Note: the PDK is modified. The flow below ran on IHP SG13G2 with a modified .lib file, in which the cells' delays, pin capacitances and power were randomly rescaled. The results are therefore not those of the original IHP SG13G2. The other PDK files (.lef, .gds, wire RC) are unchanged.

File: config.mk
export PLATFORM = ihp-sg13g2
export DESIGN_NAME = alu_slice_sequencer
export DESIGN_NICKNAME = d
export VERILOG_FILES = /design/src/rtl/alu_slice_sequencer_pkg.sv /design/src/rtl/alu_slice_sequencer_arb.sv /design/src/rtl/alu_slice_sequencer.sv
export SDC_FILE = /design/constraint.sdc
export NUM_CORES = 1
export LEC_CHECK = 0
export ABC_AREA = 1
export BUFFER_PORTS_ARGS = -buffer_cell sg13g2_buf_2
export CAP_MARGIN = 15
export CORE_MARGIN = 24
export CORE_UTILIZATION = 55
export DETAILED_ROUTE_END_ITERATION = 8
export GPL_ROUTABILITY_DRIVEN = 0
export GPL_TIMING_DRIVEN = 0
export LIB_FILES = /design/modified/sg13g2_stdcell_typ_1p20V_25C.lib
export PLACE_DENSITY_LB_ADDON = 0.2
export SETUP_SLACK_MARGIN = 0.1
export SLEW_MARGIN = 20
export SYNTH_ARGS = -nofsm -noshare
export SYNTH_HDL_FRONTEND = slang
export SYNTH_HIERARCHICAL = 1
export SYNTH_SLANG_ARGS = --single-unit
File: constraint.sdc
create_clock -name clk -period 1.3 [get_ports clk]
set_input_delay 0.13 -clock clk [delete_from_list [all_inputs] [get_ports clk]]
set_output_delay 0.13 -clock clk [all_outputs]
set_load 0.02 [all_outputs]
File: src/rtl/alu_slice_sequencer_pkg.sv
// alu_slice_sequencer_pkg: shared state encoding, op codes and defaults for the slice sequencer
package alu_slice_sequencer_pkg;
  typedef enum logic [1:0] {IDLE, EXEC, RESP} state_t;
  localparam int SLICE_W_DEF = 5;
  localparam logic [1:0] OP_ADD = 2'b00;
  localparam logic [1:0] OP_AND = 2'b01;
  localparam logic [1:0] OP_XOR = 2'b10;
  localparam logic [1:0] OP_ADC = 2'b11;
  localparam logic [1:0] CHAIN_OP_DEF = OP_ADC;
endpackage

File: src/rtl/alu_slice_sequencer_arb.sv
// rr_arbiter2: two-way round-robin grant, priority goes to the requester after rr_last
module rr_arbiter2
  import alu_slice_sequencer_pkg::*;
(
  input  logic       clk,
  input  logic       rst,
  input  logic       en,
  input  logic [1:0] valid,
  output logic [1:0] grant
);
  logic rr_last;
  // one-hot grant, only when enabled
  always_comb grant = en ? {valid[1] & (~rr_last | ~valid[0]), valid[0] & (rr_last | ~valid[1])} : 2'b00;
  // remember the last winner; reset favours requester 0 first
  always_ff @(posedge clk or posedge rst)
    if (rst) rr_last <= 1'b1;
    else if (|grant) rr_last <= grant[1];
endmodule

File: src/rtl/alu_slice_sequencer.sv
// alu_slice_sequencer: runs wide ops from two requesters through one narrow external ALU, slice by slice
module alu_slice_sequencer
  import alu_slice_sequencer_pkg::*;
#(
  parameter int SLICE_W = SLICE_W_DEF,
  parameter int SLICES = 2,
  parameter logic [1:0] CHAIN_OP = CHAIN_OP_DEF,
  localparam int OPW = SLICE_W * SLICES
) (
  input  logic               clk,
  input  logic               rst,
  input  logic [1:0]         req_valid,
  output logic [1:0]         req_ready,
  input  logic [3:0]         req_op,
  input  logic [2*OPW-1:0]   req_a,
  input  logic [2*OPW-1:0]   req_b,
  input  logic [1:0]         req_cin,
  output logic [1:0]         alu_s,
  output logic [SLICE_W-1:0] alu_x,
  output logic [SLICE_W-1:0] alu_y,
  output logic               alu_cin,
  input  logic [SLICE_W-1:0] alu_f,
  input  logic               alu_cout,
  output logic               rsp_valid,
  input  logic               rsp_ready,
  output logic               rsp_id,
  output logic [OPW-1:0]     rsp_data,
  output logic               rsp_cout
);
  localparam int KW = SLICES > 1 ? $clog2(SLICES) : 1;
  localparam logic [KW-1:0] KLAST = KW'(SLICES - 1);
  state_t state, state_n;
  logic [KW-1:0] k;
  logic [1:0] grant, op_q;
  logic [OPW-1:0] a_q, b_q, res_q;
  logic cin_q, carry_q, id_q, exec;
  rr_arbiter2 u_arb (.clk(clk), .rst(rst), .en(state == IDLE && !rst), .valid(req_valid), .grant(grant));
  // state register
  always_ff @(posedge clk or posedge rst)
    if (rst) state <= IDLE;
    else state <= state_n;
  // next state and outputs; ALU port is only driven while a slice is in flight
  always_comb begin
    state_n = (state == IDLE && |grant) ? EXEC :
              (state == EXEC && k == KLAST) ? RESP :
              (state == RESP && rsp_ready) ? IDLE : state;
    exec = state == EXEC;
    req_ready = grant;
    alu_s = exec ? op_q : 2'b00;
    alu_x = exec ? a_q[int'(k)*SLICE_W +: SLICE_W] : '0;
    alu_y = exec ? b_q[int'(k)*SLICE_W +: SLICE_W] : '0;
    alu_cin = exec & ((k != '0 && op_q == CHAIN_OP) ? carry_q : cin_q);
    rsp_valid = state == RESP;
    rsp_data = rsp_valid ? res_q : '0;
    rsp_cout = rsp_valid & carry_q;
    rsp_id = rsp_valid & id_q;
  end
  // latch the winning request, then collect one slice result and carry per cycle
  always_ff @(posedge clk or posedge rst)
    if (rst) begin
      k <= '0;
      op_q <= 2'b00;
      a_q <= '0;
      b_q <= '0;
      cin_q <= 1'b0;
      id_q <= 1'b0;
      res_q <= '0;
      carry_q <= 1'b0;
    end else if (state == IDLE && |grant) begin
      k <= '0;
      op_q <= grant[1] ? req_op[3:2] : req_op[1:0];
      a_q <= grant[1] ? req_a[2*OPW-1:OPW] : req_a[OPW-1:0];
      b_q <= grant[1] ? req_b[2*OPW-1:OPW] : req_b[OPW-1:0];
      cin_q <= grant[1] ? req_cin[1] : req_cin[0];
      id_q <= grant[1];
    end else if (exec) begin
      res_q[int'(k)*SLICE_W +: SLICE_W] <= alu_f;
      carry_q <= alu_cout;
      if (k != KLAST) k <= k + 1'b1;
    end
endmodule

File: ihp-sg13g2_excerpts/config.mk
# Some lines of ihp-sg13g2/config.mk
# The design's config.mk overrides what is set with ?=.
export DONT_USE_CELLS += \
sg13g2_lgcp_1 \
sg13g2_sighold \
sg13g2_slgcp_1 \
sg13g2_dfrbp_2
export IO_PLACER_V ?= Metal2
export IO_PLACER_H ?= Metal3
export MIN_ROUTING_LAYER    ?= Metal2
export MAX_ROUTING_LAYER    ?= Metal5
File: ihp-sg13g2_excerpts/tech.lef
# Some lines of ihp-sg13g2/lef/sg13g2_tech.lef
LAYER Metal2
  TYPE ROUTING ;
  DIRECTION VERTICAL ;
  PITCH 0.48 ;
  WIDTH 0.20 ;
END Metal2
LAYER Metal3
  TYPE ROUTING ;
  DIRECTION HORIZONTAL ;
  PITCH 0.42 ;
  WIDTH 0.20 ;
END Metal3
LAYER Metal4
  TYPE ROUTING ;
  DIRECTION VERTICAL ;
  PITCH 0.48 ;
  WIDTH 0.20 ;
END Metal4
LAYER Metal5
  TYPE ROUTING ;
  DIRECTION HORIZONTAL ;
  PITCH 0.42 ;
  WIDTH 0.20 ;
END Metal5
# Some lines of ihp-sg13g2/lef/sg13g2_stdcell.lef
SITE CoreSite
  CLASS CORE ;
  SIZE 0.48 BY 3.78 ;
END CoreSite
File: ihp-sg13g2_excerpts/setRC.tcl
# Some lines of ihp-sg13g2/setRC.tcl
# kohm/um and pF/um, for estimates until the routed wires are extracted.
set_layer_rc -layer Metal2 -resistance 2.53519E-03 -capacitance 1.69121E-04
set_layer_rc -layer Metal3 -resistance 1.54329E-03 -capacitance 1.82832E-04
set_layer_rc -layer Metal4 -resistance 6.31424E-04 -capacitance 1.66454E-04
set_layer_rc -layer Metal5 -resistance 6.84051E-04 -capacitance 8.57431E-05
set_wire_rc -signal -resistance 2.07259E-03 -capacitance 1.73072E-04
set_wire_rc -clock -resistance 2.48603E-03 -capacitance 1.44812E-04
File: ihp-sg13g2_excerpts/modified/cells.lib
/* modified .lib: these are not the original PDK's values */
/* An excerpt, not the whole library; the values are the modified ones that the flow read. Cells:
   for some kinds of gate, the type with the most instances after synthesis (run 1). Some cells of
   the worst setup path after layout (run 1) are included. Delay tables are given for some arcs of
   that path, cut to the rows and columns near its slews and loads. Further tables are examples,
   with their first few index points only. Everything else is left out. */
/* /design/modified/sg13g2_stdcell_typ_1p20V_25C.lib (modified) */
library (sg13g2_stdcell_typ_1p20V_25C) {
  delay_model : table_lookup;
  capacitive_load_unit (1,pf);
  leakage_power_unit : "1pW";
  time_unit : "1ns";
  voltage_unit : "1V";
  nom_voltage : 1.2;
  power_lut_template (POWER_7x7ds1) {
    variable_1 : input_transition_time;
    variable_2 : total_output_net_capacitance;
  }
  lu_table_template (TIMING_DELAY_7x7ds1) {
    variable_1 : input_net_transition;
    variable_2 : total_output_net_capacitance;
  }
  power_lut_template (passive_POWER_7x1ds1) {
    variable_1 : input_transition_time;
  }
  cell (sg13g2_buf_1) {
    area : 7.2576;
    pin (X) {
      direction : "output";
      function : "A";
      timing () {
        related_pin : "A";
        timing_sense : positive_unate;
        timing_type : combinational;
        cell_rise (TIMING_DELAY_7x7ds1) {
          index_1 ("0.0186, 0.0966");
          index_2 ("0.0234, 0.039");
          values ( \
            "0.0899457, 0.123935", \
            "0.116398, 0.150443" \
          );
        }
      }
    }
    pin (A) {
      direction : "input";
      capacitance : 0.00215022;
    }
  }
  cell (sg13g2_buf_2) {
    area : 9.072;
    cell_leakage_power : 103.481;
    pin (X) {
      direction : "output";
      function : "A";
      timing () {
        related_pin : "A";
        timing_sense : positive_unate;
        timing_type : combinational;
        cell_rise (TIMING_DELAY_7x7ds1) {
          index_1 ("0.0186, 0.0966, 0.174");
          index_2 ("0.001, 0.0468, 0.078");
          values ( \
            "0.0437333, 0.0984376, 0.132574", \
            "0.0729366, 0.128484, 0.162583", \
            "0.0918317, 0.148535, 0.182686" \
          );
        }
      }
    }
    pin (A) {
      direction : "input";
      capacitance : 0.0024883;
    }
  }
  cell (sg13g2_dfrbpq_1) {
    area : 48.9888;
    cell_leakage_power : 500.306;
    pin (Q) {
      direction : "output";
      function : "IQ";
      timing () {
        related_pin : "CLK";
        timing_sense : non_unate;
        timing_type : rising_edge;
        cell_rise (TIMING_DELAY_7x7ds1) {
          index_1 ("0.0186, 0.0966");
          index_2 ("0.0234, 0.039, 0.0648");
          values ( \
            "0.135149, 0.161572, 0.205413", \
            "0.158418, 0.184912, 0.228534" \
          );
        }
      }
    }
    pin (CLK) {
      direction : "input";
      capacitance : 0.00249271;
      internal_power () {
        rise_power (passive_POWER_7x1ds1) {
          index_1 ("0.0186, 0.0966, 0.174");
          values ( \
            "0.0104945, 0.0101275, 0.0101526" \
          );
        }
      }
    }
    pin (D) {
      direction : "input";
      capacitance : 0.00127766;
    }
    pin (RESET_B) {
      direction : "input";
      capacitance : 0.00457799;
    }
    ff (IQ,IQN) {
      clear : "RESET_B'";
      clocked_on : "CLK";
      next_state : "D";
    }
  }
  cell (sg13g2_inv_1) {
    area : 5.4432;
    cell_leakage_power : 32.1316;
    pin (Y) {
      direction : "output";
      function : "!(A)";
      internal_power () {
        related_pin : "A";
        rise_power (POWER_7x7ds1) {
          index_1 ("0.0186, 0.0966, 0.174");
          index_2 ("0.001, 0.0234, 0.039");
          values ( \
            "0.00109323, 0.00140582, 0.00140152", \
            "0.0010929, 0.00123181, 0.00128701", \
            "0.00122501, 0.00119171, 0.00122505" \
          );
        }
      }
    }
    pin (A) {
      direction : "input";
      capacitance : 0.0028101;
    }
  }
  cell (sg13g2_inv_2) {
    area : 7.2576;
    pin (Y) {
      direction : "output";
      function : "!(A)";
      timing () {
        related_pin : "A";
        timing_sense : negative_unate;
        timing_type : combinational;
        cell_rise (TIMING_DELAY_7x7ds1) {
          index_1 ("0.0186, 0.0966");
          index_2 ("0.001, 0.0468");
          values ( \
            "0.0144843, 0.0682847", \
            "0.0272674, 0.10264" \
          );
        }
      }
    }
    pin (A) {
      direction : "input";
      capacitance : 0.00556138;
    }
  }
  cell (sg13g2_nand2_1) {
    area : 7.2576;
    cell_leakage_power : 59.3093;
    pin (Y) {
      direction : "output";
      function : "!(A*B)";
      timing () {
        related_pin : "B";
        timing_sense : negative_unate;
        timing_type : combinational;
        cell_rise (TIMING_DELAY_7x7ds1) {
          index_1 ("0.0186, 0.0966");
          index_2 ("0.001, 0.0234");
          values ( \
            "0.0161523, 0.0550446", \
            "0.0318643, 0.0814185" \
          );
        }
      }
      internal_power () {
        related_pin : "B";
        rise_power (POWER_7x7ds1) {
          index_1 ("0.0186, 0.0966");
          index_2 ("0.001, 0.0234");
          values ( \
            "0.0013427, 0.00144426", \
            "0.0012377, 0.00135056" \
          );
        }
      }
    }
    pin (A) {
      direction : "input";
      capacitance : 0.0026262;
    }
    pin (B) {
      direction : "input";
      capacitance : 0.00271009;
    }
  }
  cell (sg13g2_nand3_1) {
    area : 9.072;
    pin (Y) {
      direction : "output";
      function : "!(A*B*C)";
      timing () {
        related_pin : "A";
        timing_sense : negative_unate;
        timing_type : combinational;
        cell_fall (TIMING_DELAY_7x7ds1) {
          index_1 ("0.0966, 0.174");
          index_2 ("0.001, 0.0234");
          values ( \
            "0.0423466, 0.132419", \
            "0.0522363, 0.153921" \
          );
        }
      }
    }
    pin (A) {
      direction : "input";
      capacitance : 0.00262059;
    }
    pin (B) {
      direction : "input";
      capacitance : 0.00273864;
    }
    pin (C) {
      direction : "input";
      capacitance : 0.00271104;
    }
  }
  cell (sg13g2_nor2_1) {
    area : 7.2576;
    cell_leakage_power : 70.485;
    pin (Y) {
      direction : "output";
      function : "!(A+B)";
      timing () {
        related_pin : "A";
        timing_sense : negative_unate;
        timing_type : combinational;
        cell_rise (TIMING_DELAY_7x7ds1) {
          index_1 ("0.0186, 0.0966");
          index_2 ("0.001, 0.0234, 0.039");
          values ( \
            "0.0310414, 0.127959, 0.194395", \
            "0.0485518, 0.15099, 0.21765" \
          );
        }
      }
    }
    pin (A) {
      direction : "input";
      capacitance : 0.00386166;
    }
    pin (B) {
      direction : "input";
      capacitance : 0.00370721;
    }
  }
  cell (sg13g2_o21ai_1) {
    area : 9.072;
    cell_leakage_power : 64.5864;
    pin (Y) {
      direction : "output";
      function : "!((A1+A2)*B1)";
      timing () {
        related_pin : "A1";
        timing_sense : negative_unate;
        timing_type : combinational;
        cell_rise (TIMING_DELAY_7x7ds1) {
          index_1 ("0.0186, 0.0966, 0.174");
          index_2 ("0.001, 0.0234, 0.039");
          values ( \
            "0.0614942, 0.205737, 0.304505", \
            "0.0877204, 0.235549, 0.334578", \
            "0.104773, 0.261064, 0.360455" \
          );
        }
      }
    }
    pin (A1) {
      direction : "input";
      capacitance : 0.00404586;
    }
    pin (A2) {
      direction : "input";
      capacitance : 0.00400872;
    }
    pin (B1) {
      direction : "input";
      capacitance : 0.00385156;
    }
  }
}
The following results are with the modified .lib, not the original.
# Word level (Yosys, flattened, before mapping)
# Index checks and enable logic that the tools add are counted.
# W data, S select, Z words.
[word_totals] regBits=39 in_bits=57 out_inout_bits=28 word_cells=59
[op_classes] addsub=2 mul=1 eq_ne=3 shifts=4 n_mux=17 bitwise=11 n_reduce_logical=11
[ops] operator="$shiftx A10 B32 Y5" count=2
[ops] operator="$neg A4 Y33" count=1
[ops] operator="$shift A5 B33 Y10 const A" count=1
[ops] operator="$shiftx A5 B33 Y10" count=1
[ops] operator="$mux W10" count=3
[ops] operator="$mux W2" count=6
[ops] operator="$bwmux W10" count=1
[ops] operator="$mux W5" count=2
[ops] operator="$and A1 B1 Y1" count=5
[ops] operator="$logic_and A1 B1 Y1" count=5
[ops] operator="$mux W1" count=5
[ops] operator="$eq A2 B2 Y1 const B" count=2
[ops] operator="$mul A1 B3 Y4 const B" count=1
[ops] operator="$not A1 Y1" count=4
[ops] operator="$reduce_bool A3 Y1" count=1
[ops] operator="$eq A2 B1 Y1 const B" count=1
[ops] operator="$logic_not A2 Y1" count=1
[ops] operator="$or A1 B1 Y1" count=2
[ops] operator="$reduce_and A2 Y1" count=1
[ops] operator="$reduce_bool A2 Y1" count=1
[ops] operator="$reduce_or A2 Y1" count=1
[ops] operator="$add A1 B1 Y1 const B" count=1
[ops] operator="$logic_not A1 Y1" count=1

# Depth between registers and ports, before layout
# Gate-level depths: netlist (run 1).
[logic_depth] word_depth=8 mapped_depth=12 mapped_depth_nobuf=9

# By module
# The synthesis (run 1) kept the hierarchy.
[by_module_without_submodules] module="alu_slice_sequencer" instances=1 cells_each=314 area_each_um2=4075.1 seq_area_each_um2=1861.6
[by_module_without_submodules] module="rr_arbiter2" instances=1 cells_each=14 area_each_um2=165.1 seq_area_each_um2=49.0

# Least setup slack after synthesis (run 1)
# Ideal clock, no wire load.
[synth_timing] kind="register to register" from="register state[0]" to="register op_q[0]" setup_time_ps=70 arrival_ps=760 required_time_ps=1230 slack_ps=470 path_stages_with_launch=10 path_buffers=2 period_less_slack_ps=830 path_cell_list="dfrbpq_1 nor3_1 nand2_2 nor2b_1 nand2b_2 buf_8 nand2_2 buf_8 nand2_2 nand2_1"
[synth_between] elab_chain_len=5 elab_cells_between_ends=6 cone_classes="2 x mux; 4 x reduce/logical"
[synth_lines] item="start, declared" line_no="alu_slice_sequencer.sv:32" source="state_t state, state_n;"
[synth_lines] item="start signal, assigned" line_no="alu_slice_sequencer.sv:41" source="else state <= state_n;"
[synth_lines] item="$logic_not A2 Y1" line_no="alu_slice_sequencer.sv:37" source="rr_arbiter2 u_arb (.clk(clk), .rst(rst), .en(state == IDLE && !rst), .valid(req_valid), .grant(grant));"
[synth_lines] item="$logic_and A1 B1 Y1" line_no="alu_slice_sequencer.sv:37"
[synth_lines] item="$mux W2" line_no="alu_slice_sequencer_arb.sv:13" source="always_comb grant = en ? {valid[1] & (~rr_last | ~valid[0]), valid[0] & (rr_last | ~valid[1])} : 2'b00;"
[synth_lines] item="via req_ready[0]" line_no="alu_slice_sequencer.sv:13" source="output logic [1:0] req_ready,"
[synth_lines] item="$reduce_or A2 Y1" line_no="alu_slice_sequencer.sv:69" source="end else if (state == IDLE && |grant) begin"
[synth_lines] item="$logic_and A1 B1 Y1" line_no="alu_slice_sequencer.sv:69"
[synth_lines] item="end signal, assigned" line_no="alu_slice_sequencer.sv:71" source="op_q <= grant[1] ? req_op[3:2] : req_op[1:0];"
[synth_lines] item="end, declared" line_no="alu_slice_sequencer.sv:34" source="logic [1:0] grant, op_q;"
# The timed path passes the listed nets, and every way through them passes these cells.
# A chain may end at the register's enable or synchronous reset.

# Final worst setup path (run 1)
[layout_timing] from="register state[0]" to="output alu_x[0]"
[layout_between] elab_chain_len=2
[layout_lines] item="$eq A2 B1 Y1" line_no="alu_slice_sequencer.sv:47" source="exec = state == EXEC;"
[layout_lines] item="$mux W5" line_no="alu_slice_sequencer.sv:50" source="alu_x = exec ? a_q[int'(k)*SLICE_W +: SLICE_W] : '0;"
[layout_lines] item="end, declared" line_no="alu_slice_sequencer.sv:19" source="output logic [SLICE_W-1:0] alu_x,"
# No other way between the ends.

# The excerpt's cells in the synthesized netlist (run 1)
[synth_cell_usage] lib_cell="nand2_1" count=169 area_um2=1226.5
[synth_cell_usage] lib_cell="nand3_1" count=40 area_um2=362.9
[synth_cell_usage] lib_cell="dfrbpq_1" count=39 area_um2=1910.6
[synth_cell_usage] lib_cell="inv_1" count=21 area_um2=114.3
[synth_cell_usage] lib_cell="buf_2" count=7 area_um2=63.5
[synth_cell_usage] lib_cell="buf_1" count=6 area_um2=43.5
[synth_cell_usage] lib_cell="inv_2" count=4 area_um2=29.0
[synth_cell_usage] lib_cell="nor2_1" count=3 area_um2=21.8
[synth_cell_usage] lib_cell="o21ai_1" count=2 area_um2=18.1
[synth_cell_usage] lib_cell="other types (8)" count=37 area_um2=450.0
[synth_cell_usage] lib_cell="total" count=328 area_um2=4240.3

# Cell delays on the worst setup path of the routed design (run 1)
# Extracted parasitics: loads include the wires, and delays are computed at the effective capacitance, not at the whole load.
[layout_launch] kind="register to output" launch_clk_at_ns=0.1658
[layout_arcs] lib_cell="dfrbpq_1" pins="CLK->Q" edges="rise->rise" input_wire_delay_ns=0.0000 in_slew_ns=0.0290 load_pF=0.0349 cell_delay_ns=0.1574 out_arrival_ns=0.3232
[layout_arcs] lib_cell="nand2_2" pins="B->Y" edges="rise->fall" input_wire_delay_ns=0.0006 in_slew_ns=0.0895 load_pF=0.0304 cell_delay_ns=0.0770 out_arrival_ns=0.4007
[layout_arcs] lib_cell="inv_2" pins="A->Y" edges="fall->rise" input_wire_delay_ns=0.0006 in_slew_ns=0.0638 load_pF=0.0099 cell_delay_ns=0.0348 out_arrival_ns=0.4361
[layout_arcs] lib_cell="buf_1" pins="A->X" edges="rise->rise" input_wire_delay_ns=0.0000 in_slew_ns=0.0279 load_pF=0.0358 cell_delay_ns=0.1198 out_arrival_ns=0.5559
[layout_arcs] lib_cell="buf_2" pins="A->X" edges="rise->rise" input_wire_delay_ns=0.0004 in_slew_ns=0.1178 load_pF=0.0153 cell_delay_ns=0.0955 out_arrival_ns=0.6518
[layout_arcs] lib_cell="buf_1" pins="A->X" edges="rise->rise" input_wire_delay_ns=0.0001 in_slew_ns=0.0348 load_pF=0.0388 cell_delay_ns=0.1284 out_arrival_ns=0.7803
[layout_arcs] lib_cell="nand3_1" pins="A->Y" edges="rise->fall" input_wire_delay_ns=0.0009 in_slew_ns=0.1274 load_pF=0.0087 cell_delay_ns=0.0789 out_arrival_ns=0.8601
[layout_arcs] lib_cell="nand2_1" pins="B->Y" edges="fall->rise" input_wire_delay_ns=0.0001 in_slew_ns=0.0651 load_pF=0.0048 cell_delay_ns=0.0332 out_arrival_ns=0.8935
[layout_arcs] lib_cell="buf_2" pins="A->X" edges="rise->rise" input_wire_delay_ns=0.0000 in_slew_ns=0.0250 load_pF=0.0268 cell_delay_ns=0.0768 out_arrival_ns=0.9703
[layout_path_end] arrival_ns=0.9707 required_time_ns=1.1700 slack_ns=0.1993

The following results are with the modified .lib, not the original.
==> results of run 1 <==
## worst min path at each step
stage	start	endpoint	slack [ns]	depth (start not counted)
2_1_floorplan	id_q	id_q	0.15	2
3_3_place_gp	res_q[8]	res_q[8]	0.16	2
3_5_place_dp	res_q[7]	res_q[7]	0.16	2
4_1_cts	alu_f[4]	res_q[9]	0.07	3
5_1_grt	alu_f[4]	res_q[4]	0.07	3
6_report	alu_f[4]	res_q[9]	0.08	3
## synth_stat cells
cell      number
nor2_1         3
nand3_1       40
nor2_2         2
inv_2          4
nand2_1      169
nand2b_1       2
inv_1         21
nor2b_1        1
buf_2          7
buf_1          6
buf_8          4
o21ai_1        2
nand2_2       24
nor3_1         1
inv_4          2
nand2b_2       1
dfrbpq_1      39
## state kept, by name (all words and copies together), names as in the netlist
signal         flops
a_q               10
b_q               10
carry_q            1
cin_q              1
id_q               1
k                  1
op_q               2
res_q             10
state              2
u_arb/rr_last      1
## worst reg2reg max path: stages, from the launching register on
cell and delay (ns):
dfrbpq_1 0.15, nor3_1 0.18, nand2_2 0.05, nand2b_1 0.05, inv_2 0.03, buf_8 0.06, inv_4 0.03, nand2b_2 0.02
buf_8 0.05, nand2_2 0.07, buf_8 0.08, buf_1 0.14, nand2_2 0.04, nand2_1 0.03
## cell families (layout without fill, tap and decap cells)
family          Yosys count  in the layout
simple gates            243            243
compound gates            2              2
flops                    39             39
buf+inv                  44            160
## per-stage QoR
| step | cells | worst slack, ns | utilization [%] | total power (W) |
|---|---|---|---|---|
| after floorplan | 328 | 0.470 | - | 0.00152 |
| final | 444 | 0.199 | 73.0 | 0.00206 |
| after global routing | 444 | 0.123 | 73.0 | 0.00213 |
| after detailed placement | 434 | 0.252 | 71.1 | 0.00158 |
| after global placement | 412 | 0.347 | 68.9 | 0.00158 |
| after CTS | 444 | 0.195 | 73.0 | 0.00207 |
## final cells by class
type | instances | area share (%)
Buffer | 17 | 3.80
Clock buffer | 10 | 2.64
Inverter | 27 | 3.11
Multi-Input combinational cell | 245 | 37.0
Sequential cell | 39 | 36.0
Timing Repair Buffer | 106 | 17.4
## layer usage
metal / global-route usage (%) / up-vias / share of wire, %
Metal2: 19.4 / 950 / 56
Metal5: 0 / - / 0
Metal4: 0 / 0 / 1.2
Metal3: 11.2 / 28 / 42
Metal1: - / 1263 / -
## layout by cell type (no fill, tap or decap), drive strengths merged
master    n
nor2b     1
dfrbpq   39
nand2b    3
nor2      5
nor3      1
nand2   193
buf     133
o21ai     2
inv      27
nand3    40
## power by group through the flow
stage | clock network, W | registers (W) | logic [W]
6_report | 0.000490 | 0.00148 | 0.0000888
5_1_grt | 0.000544 | 0.00148 | 0.000100
4_1_cts | 0.000500 | 0.00148 | 0.0000889
3_5_place_dp | 0 | 0.00150 | 0.0000884
3_3_place_gp | 0 | 0.00150 | 0.0000817
2_1_floorplan | 0 | 0.00150 | 0.0000247
==> metrics.md, run 1 <==
| Metric | Value |
|---|---|
| FF-to-FF Start | state[0] |
| Largest net degree at the start of global routing | 9 |
| VDD IR max | about 0.0060 V |
| Final Net Count | about 500 |
| CP required | 1.17 ns |
| Sw Share | about 14% |
| Synth top area cells | dfrbpq_1 45%, nand2_1 29%, nand3_1 8.6%, nand2_2 6.2%, inv_1 2.7% |
| Port Buffer Count | 84 |
| Global-route wire length before repair | roughly 15,000 um |
| Die Y | 136 um |
| Worst-Skew Late Latency | roughly 0.17 ns |
| RSZ-0062 raised after global routing | false |
| CTS H-tree lvls | 3 |
| Worst Setup EP | alu_x[0] |
| Compound-Gate Fraction of Synth Area | less than 1% |
| GRT overflow | 0 |
| Final setup viols | 0 |
| Critical path arrival | slightly below 1 ns |
| Final wirelength | slightly below 10,000 um |
| Final hold slack | 0.0771 ns |
| Initial drt markers | 127 |
| PostCTS Resize Cnt | 0 |
| Logic pwr share | under 10% |
| Worst setup path startpoint | state[0] |
| XOR/XNOR Fraction of Synth Area | 0% |
| Die X | 136 um |
| # diodes | 0 |
| Fillers | approximately 380 |
| Synth Instances | around 330 |
| Psw | about 0.00028 W |
| Mapped cell area | 4240 um^2 |
| Max-fanout violation count | 0 |
| Yosys top cell by area | dfrbpq_1 |
| Fin crit period | roughly 1.1 ns |
| Worst-Margin Slew | 0.188 ns |
| Post-synthesis cell type count | 17 |
| CP peak stage delay | approximately 0.16 ns |
| CTS hold repair buffers | 0 |
| CP Class | reg2out |
| Pwr Density | around 390 nW/um^2 |
| Via count | between 2,000 and 2,500 |
| Final count of pins violating max slew | 0 |
| Clock power frac | 23.8% |
| Post-synthesis simple-gate area fraction | a little under half |
| Crit start category | register |
| Multi-input logic area | just under 2000 um^2 |
| Reg2reg end | a_q[4] |
| Worst path buffer plus inverter count | 5 |
| Tap cell count | 0 |
| Pre-antenna DRT Iters | 4 |
| Setup bufs post-CTS | 0 |
| CTS Root Cell | buf_4 |
| Yosys reg bits | 39 |
| Core Footprint | 7260 um^2 |
| DP Area | 5160 um^2 |
| Clock transition at path regs | ~0.03 ns |
| Vias in the first global route | between 2,000 and 2,500 |
| Initial antenna violation count | 0 |
| Fin area | about 5300 um^2 |
| GRT Overall Usage | approximately 7.4% |
| Max cap viols | 0 |
| Worst r2r path cells | 13 |
| Stages on the worst setup path | 8 |
| Drt drc | 0 |
| Top-area cell type share of the netlist area | a little under half |
| Starting density of the core | 58.4% |
| Worst Path Max Fanout | 8 |
| Syn_nets | slightly below 400 |
| CP Cell Sequence | nand2_2 -> inv_2 -> buf_1 -> buf_2 -> buf_1 -> nand3_1 -> nand2_1 -> buf_2 |
| Status | completed |
| Routed WL per cell | 22.1 um |
| CTS sink cnt | 39 |
| CP max-delay cell | dfrbpq_1 |
| TritonCTS buffer count | 9 |
| Setup Skew | approximately 0.0027 ns |
| R2R Setup Slk | 0.26 ns |
| Hold WC Path Type | in2reg |
| Share of cells above drive strength 1 | 31.1% |
| Metal4 WL post-DR | between 100 and 150 um |
| Sequential share of power | 71.9% |
| P_int | 0.00178 W |
| Crit path max-delay family | buffers and inverters |
| Largest family of logic cells by synthesized area | simple AND/OR/NAND/NOR gates |
| # rows | 22 |
| Seq/Total Area, Yosys | a little under half |
| Routed Metal2 length | roughly 5500 um |
| I/O Pins | 85 |
| Bufs on Longest Clock Path | 2 |
| CTS tree | built |
| Ys Warns | 4 |
| Detail Route Antenna Nets | 0 |
| Max Clk Rate | slightly above 900 MHz |
| HPWL after DPL | just over 8000 um |
| Metal3 wire length | between 4000 and 5000 um |
| DIE AREA | approximately 18,000 um^2 |
| P_leak | roughly 99 nW |
| Crit. End Element | primary output |
| Synth-to-layout area growth | 25.0% |
| Post-synthesis mux area share | 0% |
| Setup TNS | 0 ns |
| Relative slew slack | between 90 and 100% |
| Final worst-path cycle share | around 85% |
| Syn avg cell area | ~13 um^2 |
| FF/Latch Area | between 1500 and 2000 um^2 |
| Vias per inst | 5.05 |
| Final hold violations | 0 |
Note: power is estimated with default switching activity, not from simulation.
==> run 2: changes to the inputs <==
- CORE_UTILIZATION: 55 -> 47
- clock period: 1.3 -> 0.95 ns (I/O delays scaled with it)
The following results are with the modified .lib, not the original.
==> metrics.md, run 2 (synthesized netlist as in run 1, its figures left out) <==
| Metric | Value |
|---|---|
| Hold path depth | 3 |
| Worst Path Max Fanout | 8 |
| Die Y | 143 um |
| P_int | about 0.0024 W |
| Initial antenna violation count | 0 |
| Final setup viols | 0 |
| Via count | around 2,400 |
| Tap cell count | 0 |
| Port Buffer Count | 84 |
| Clock power frac | 23.9% |
| CTS tree | built |
| TritonCTS buffer count | 9 |
| Hold WC Path Type | in2reg |
| Sw Share | 13.9% |
| CP Class | reg2out |
| RSZ-0062 raised after global routing | true |
| FF-to-FF Start | state[1] |
| Reg2reg end | a_q[3] |
| Logic pwr share | approximately 4.4% |
| Max-fanout violation count | 0 |
| Biggest regs | a_q: 10 flops, b_q: 10 flops, res_q: 10 flops |
| Vias in the first global route | around 2,400 |
| Setup Skew | 0.00484 ns |
| DP Area | 5160 um^2 |
| CTS sink cnt | 39 |
| GRT overflow | 0 |
| HP Start | alu_f[3] |
| Max cap viols | 0 |
| Fin util | 67.4% |
| Most frequent cells in the layout | 164 x nand2_1, 89 x buf_2, 40 x nand3_1, 37 x dfrbpq_1, 29 x nand2_2 |
| CTS Root Cell | buf_4 |
| Relative slew slack | between 90% and 100% |
| Final Net Count | 517 |
| DIE AREA | between 20,000 and 25,000 um^2 |
| HPWL after DPL | between 8000 and 9000 um |
| GRT Overall Usage | under 10% |
| VDD IR max | about 0.0053 V |
| Worst-Skew Late Latency | between 0.15 and 0.2 ns |
| Dpl ws | -0.0974 ns |
| Die X | between 100 and 150 um |
| Worst-Margin Slew | 0.185 ns |
| Starting density of the core | between 40% and 50% |
| Largest net degree at the start of global routing | 9 |
| I/O Pins | 85 |
| CTS H-tree lvls | 3 |
| # rows | 24 |
| Routed WL per cell | ~23 um |
| Critical path arrival | a little over 0.7 ns |
| Crit. End Element | primary output |
| R2R Setup Slk | approximately 0.14 ns |
| Detail Route Antenna Nets | 0 |
| CP required | roughly 0.85 ns |
| Hold path endpoint | res_q[3] |
| Initial drt markers | between 100 and 150 |
| Share of cells above drive strength 1 | a little over a third |
| Max Clk Rate | ~1200 MHz |
| Drt drc | 0 |
| # diodes | 0 |
| Final count of pins violating max slew | 0 |
| Status | completed |
| Finished Layout Cells | 459 |
| Worst r2r path cells | 11 |
| Psw | 0.000394 W |
| Pwr Density | a little under 500 nW/um^2 |
| Core Footprint | 8580 um^2 |
| Final hold violations | 0 |
| Clock transition at path regs | 0.03 ns |
| Pre-antenna DRT Iters | 4 |
| Sequential share of power | a little under three quarters |
| Fin crit period | roughly 0.8 ns |
| Fin area | slightly below 6000 um^2 |
| Synth-to-layout area growth | 36.4% |
| Vias per inst | between 5 and 6 |
| Most common cell after layout, fill and taps aside | nand2_1 |
| P_leak | around 140 nW |
| Inst Count DP | roughly 430 |
| Bufs on Longest Clock Path | 2 |
| Final wirelength | approximately 10,000 um |
| Final worst-path cycle share | a little under nine tenths |
| Crit start category | register |
| Setup ws final | ~0.14 ns |
| Global-route wire length before repair | about 15,000 um |
run 2: what timing repair did:
| action | CTS | global route |
|---|---|---|
| setup endpoints to repair | 40 | 36 |
| resized for setup | 25 | 32 |
| setup buffers | 6 | 9 |
| pin swaps | 2 | 3 |
| hold buffers | 0 | 0 |
run 2: per-stage QoR:
step / TNS (ns) / total power (W) / hold slack [ns]
final: 0 / 0.00283 / 0.0412
after global routing: 0 / 0.00292 / 0.0305
after CTS: 0 / 0.00284 / 0.0360
after detailed placement: -1.46 / 0.00217 / 0.162
after global placement: 0 / 0.00216 / 0.160
after floorplan: 0 / 0.00208 / 0.153
run 2: metal layers:
layer / part of all wire, % / GRT usage (%) / routed length [um] / vias to the layer above
Metal1: - / - / - / 1300
Metal2: 55 / 17.9 / 5700 / 1014
Metal3: 42 / 10.5 / 4400 / 53
Metal4: 2.6 / 0.138 / 265 / 2
Metal5: 0.18 / 0 / 19 / -
run 2: worst max path at each step:
stage,from,end,slack [ns],depth (start not counted)
2_1_floorplan,state[0],op_q[0],0.12,9
3_3_place_gp,rst,a_q[7],0.03,2
3_5_place_dp,state[0],a_q[3],-0.1,13
4_1_cts,k,alu_y[3],0.11,7
5_1_grt,state[1],alu_y[3],0.08,9
6_report,state[1],alu_y[2],0.14,9
run 2: critical path, stage by stage (launching register included):
cell and delay, ns:
dfrbpq_2 0.13, inv_4 0.02, nand2_2 0.04, inv_2 0.04, buf_8 0.06, buf_8 0.05, buf_8 0.05, nand3_1 0.05
nand2_2 0.03, buf_8 0.05
run 2: power groups by stage:
| stage | logic [W] | registers [W] | clock network (W) |
|---|---|---|---|
| 3_3_place_gp | 0.000113 | 0.00205 | 0 |
| 6_report | 0.000124 | 0.00203 | 0.000675 |
| 5_1_grt | 0.000137 | 0.00203 | 0.000756 |
| 3_5_place_dp | 0.000122 | 0.00205 | 0 |
| 2_1_floorplan | 0.0000337 | 0.00205 | 0 |
| 4_1_cts | 0.000123 | 0.00203 | 0.000690 |
run 2: cell type report:
cell class / instances / area [um^2]
Fill cell: 439 / 2800
Multi-Input combinational cell: 245 / 2000
Sequential cell: 39 / 1910
Timing Repair Buffer: 121 / 1320
Buffer: 17 / 238
Inverter: 27 / 176
Clock buffer: 10 / 140
==> run 3: changes to the inputs <==
- RECOVER_POWER: unset -> 25
- TNS_END_PERCENT: unset -> 5
The following results are with the modified .lib, not the original.
==> metrics.md, run 3 (synthesized netlist as in run 1, its figures left out) <==
| Metric | Value |
|---|---|
| CTS tree | built |
| Fin crit period | ~0.85 ns |
| Most frequent cells in the layout | 169 x nand2_1, 91 x buf_2, 40 x nand3_1, 38 x dfrbpq_1 |
| Fillers | between 400 and 500 |
| Starting density of the core | roughly half |
| Vias in the first global route | 2,361 |
| Fin area | around 5500 um^2 |
| Logic pwr share | under 10% |
| Final worst-path cycle share | 89.8% |
| Die X | 143 um |
| Vias per inst | approximately 5.2 |
| Share of cells above drive strength 1 | about a third |
| Pre-antenna DRT Iters | 4 |
| Port Buffer Count | 84 |
| P_int | between 0.002 and 0.0025 W |
| Global-route wire length before repair | approximately 15,000 um |
| Setup TNS | 0 ns |
| Initial drt markers | approximately 140 |
| I/O Pins | 85 |
| Detail Route Antenna Nets | 0 |
| Worst-Margin Slew | ~0.19 ns |
| GRT Overall Usage | a little under 7% |
| Hold WC Path Type | in2reg |
| Final setup viols | 0 |
| CTS sink cnt | 39 |
| Max cap viols | 0 |
| Tap cell count | 0 |
| # diodes | 0 |
| P_leak | between 100 and 150 nW |
| Drt drc | 0 |
| Clock power frac | between 20% and 30% |
| Worst-Skew Late Latency | 0.17 ns |
| Initial antenna violation count | 0 |
| Total power | approximately 0.0028 W |
| Via count | around 2,300 |
| Critical path arrival | approximately 0.95 ns |
| CTS Root Cell | buf_4 |
| Synth-to-layout area growth | 30.4% |
| CTS H-tree lvls | 3 |
| Max Clk Rate | around 1200 MHz |
| Largest net degree at the start of global routing | 9 |
| Crit start category | register |
| HPWL after DPL | 8220 um |
| Status | completed |
| Inst Count DP | about 430 |
| Relative slew slack | 92.5% |
| Finished Layout Cells | 452 |
| Fin util | about 64% |
| VDD IR max | about 0.0042 V |
| Most common cell after layout, fill and taps aside | nand2_1 |
| Final Net Count | 510 |
| DIE AREA | a little over 20,000 um^2 |
| # rows | 24 |
| Biggest regs | a_q: 10 flops, b_q: 10 flops, res_q: 10 flops |
| Sw Share | between 10% and 20% |
| Bufs on Longest Clock Path | 2 |
| Routed WL per cell | around 22 um |
| Final count of pins violating max slew | 0 |
| Final wirelength | 10,100 um |
| TritonCTS buffer count | 9 |
| Final hold violations | 0 |
| Sequential share of power | between 70% and 80% |
| Worst Path Max Fanout | 8 |
| Pwr Density | 511 nW/um^2 |
| CP Class | reg2reg |
| Crit. End Element | register |
| CP required | approximately 1.1 ns |
| Clock transition at path regs | 0.03 ns |
| GRT overflow | 0 |
| Psw | 0.000393 W |
| Max-fanout violation count | 0 |
| Die Y | 143 um |
| Setup Skew | between 0.005 and 0.006 ns |
| Core Footprint | 8580 um^2 |
| DP Area | 5160 um^2 |
| RSZ-0062 raised after global routing | true |
[run 3: changes by cell type in the layout (fill, tap and decap cells not counted), sizes merged]
| cell | change |
|---|---|
| buf | -7 |
[run 3: path summary, 6_finish.rpt]
| path | start | to | slack (ns) | depth (start not counted) |
|---|---|---|---|---|
| max | state[1] | a_q[3] | 0.1 | 13 |
| min | alu_f[3] | res_q[3] | 0.04 | 3 |
| max in group asynchronous | rst | a_q[6] | 0.34 | 5 |
| min in group asynchronous | rst | u_arb/rr_last | 0.09 | 2 |
| max reg2reg | state[1] | a_q[3] | 0.1 | 13 |
| min reg2reg | res_q[6] | res_q[6] | 0.16 | 2 |
[run 3: repair_timing]
| item | 4_1_cts | 5_1_grt |
|---|---|---|
| setup endpoints to repair | 40 | 36 |
| endpoints found under the hold margin | 0 | 0 |
| pin swaps | 2 | 0 |
| hold buffers | 0 | 0 |
| setup buffers | 4 | 4 |
| gates resized for setup | 18 | 13 |
[run 3: layer usage]
layer   track usage [%]  routed length (um)  share of wire, %  vias up
Metal3             10.4                4380                43       69
Metal2             17.8                5340                53      990
Metal5                0                   0                 0        -
Metal4            0.138                 401               4.0        0
Metal1                -                   -                 -     1281
[run 3: cell type report]
type	instances	area [um^2]	area share, %
multi-input combinational	245	1970	35.7
sequential	39	1910	34.6
timing repair buffer	114	1100	20.0
buffer	17	232	4.20
inverter	27	165	2.99
clock buffer	10	140	2.53
[run 3: critical path, cell delays in order (launching register included)]
cell and delay [ns]:
dfrbpq_1 0.14, nor3_2 0.09, nand2_2 0.04, nand2b_1 0.05, inv_2 0.03, buf_8 0.06, inv_4 0.03, nand2b_2 0.02
buf_8 0.05, nand2_2 0.06, buf_8 0.07, buf_4 0.08, nand2_2 0.02, nand2_1 0.03
[run 3: per-stage QoR]
stage	setup WS (ns)	hold slack, ns
floorplan	0.120	0.153
detailed placement	-0.0974	0.162
global placement	0.0331	0.160
global route	0.0320	0.0304
finish	0.0974	0.0403
CTS	0.0723	0.0360
[run 3: power groups by stage]
stage	combinational [W]	sequential (W)	clock, W
floorplan	0.0000337	0.00205	0
global placement	0.000113	0.00205	0
detailed placement	0.000122	0.00205	0
CTS	0.000123	0.00203	0.000690
global route	0.000136	0.00203	0.000755
finish	0.000123	0.00203	0.000674
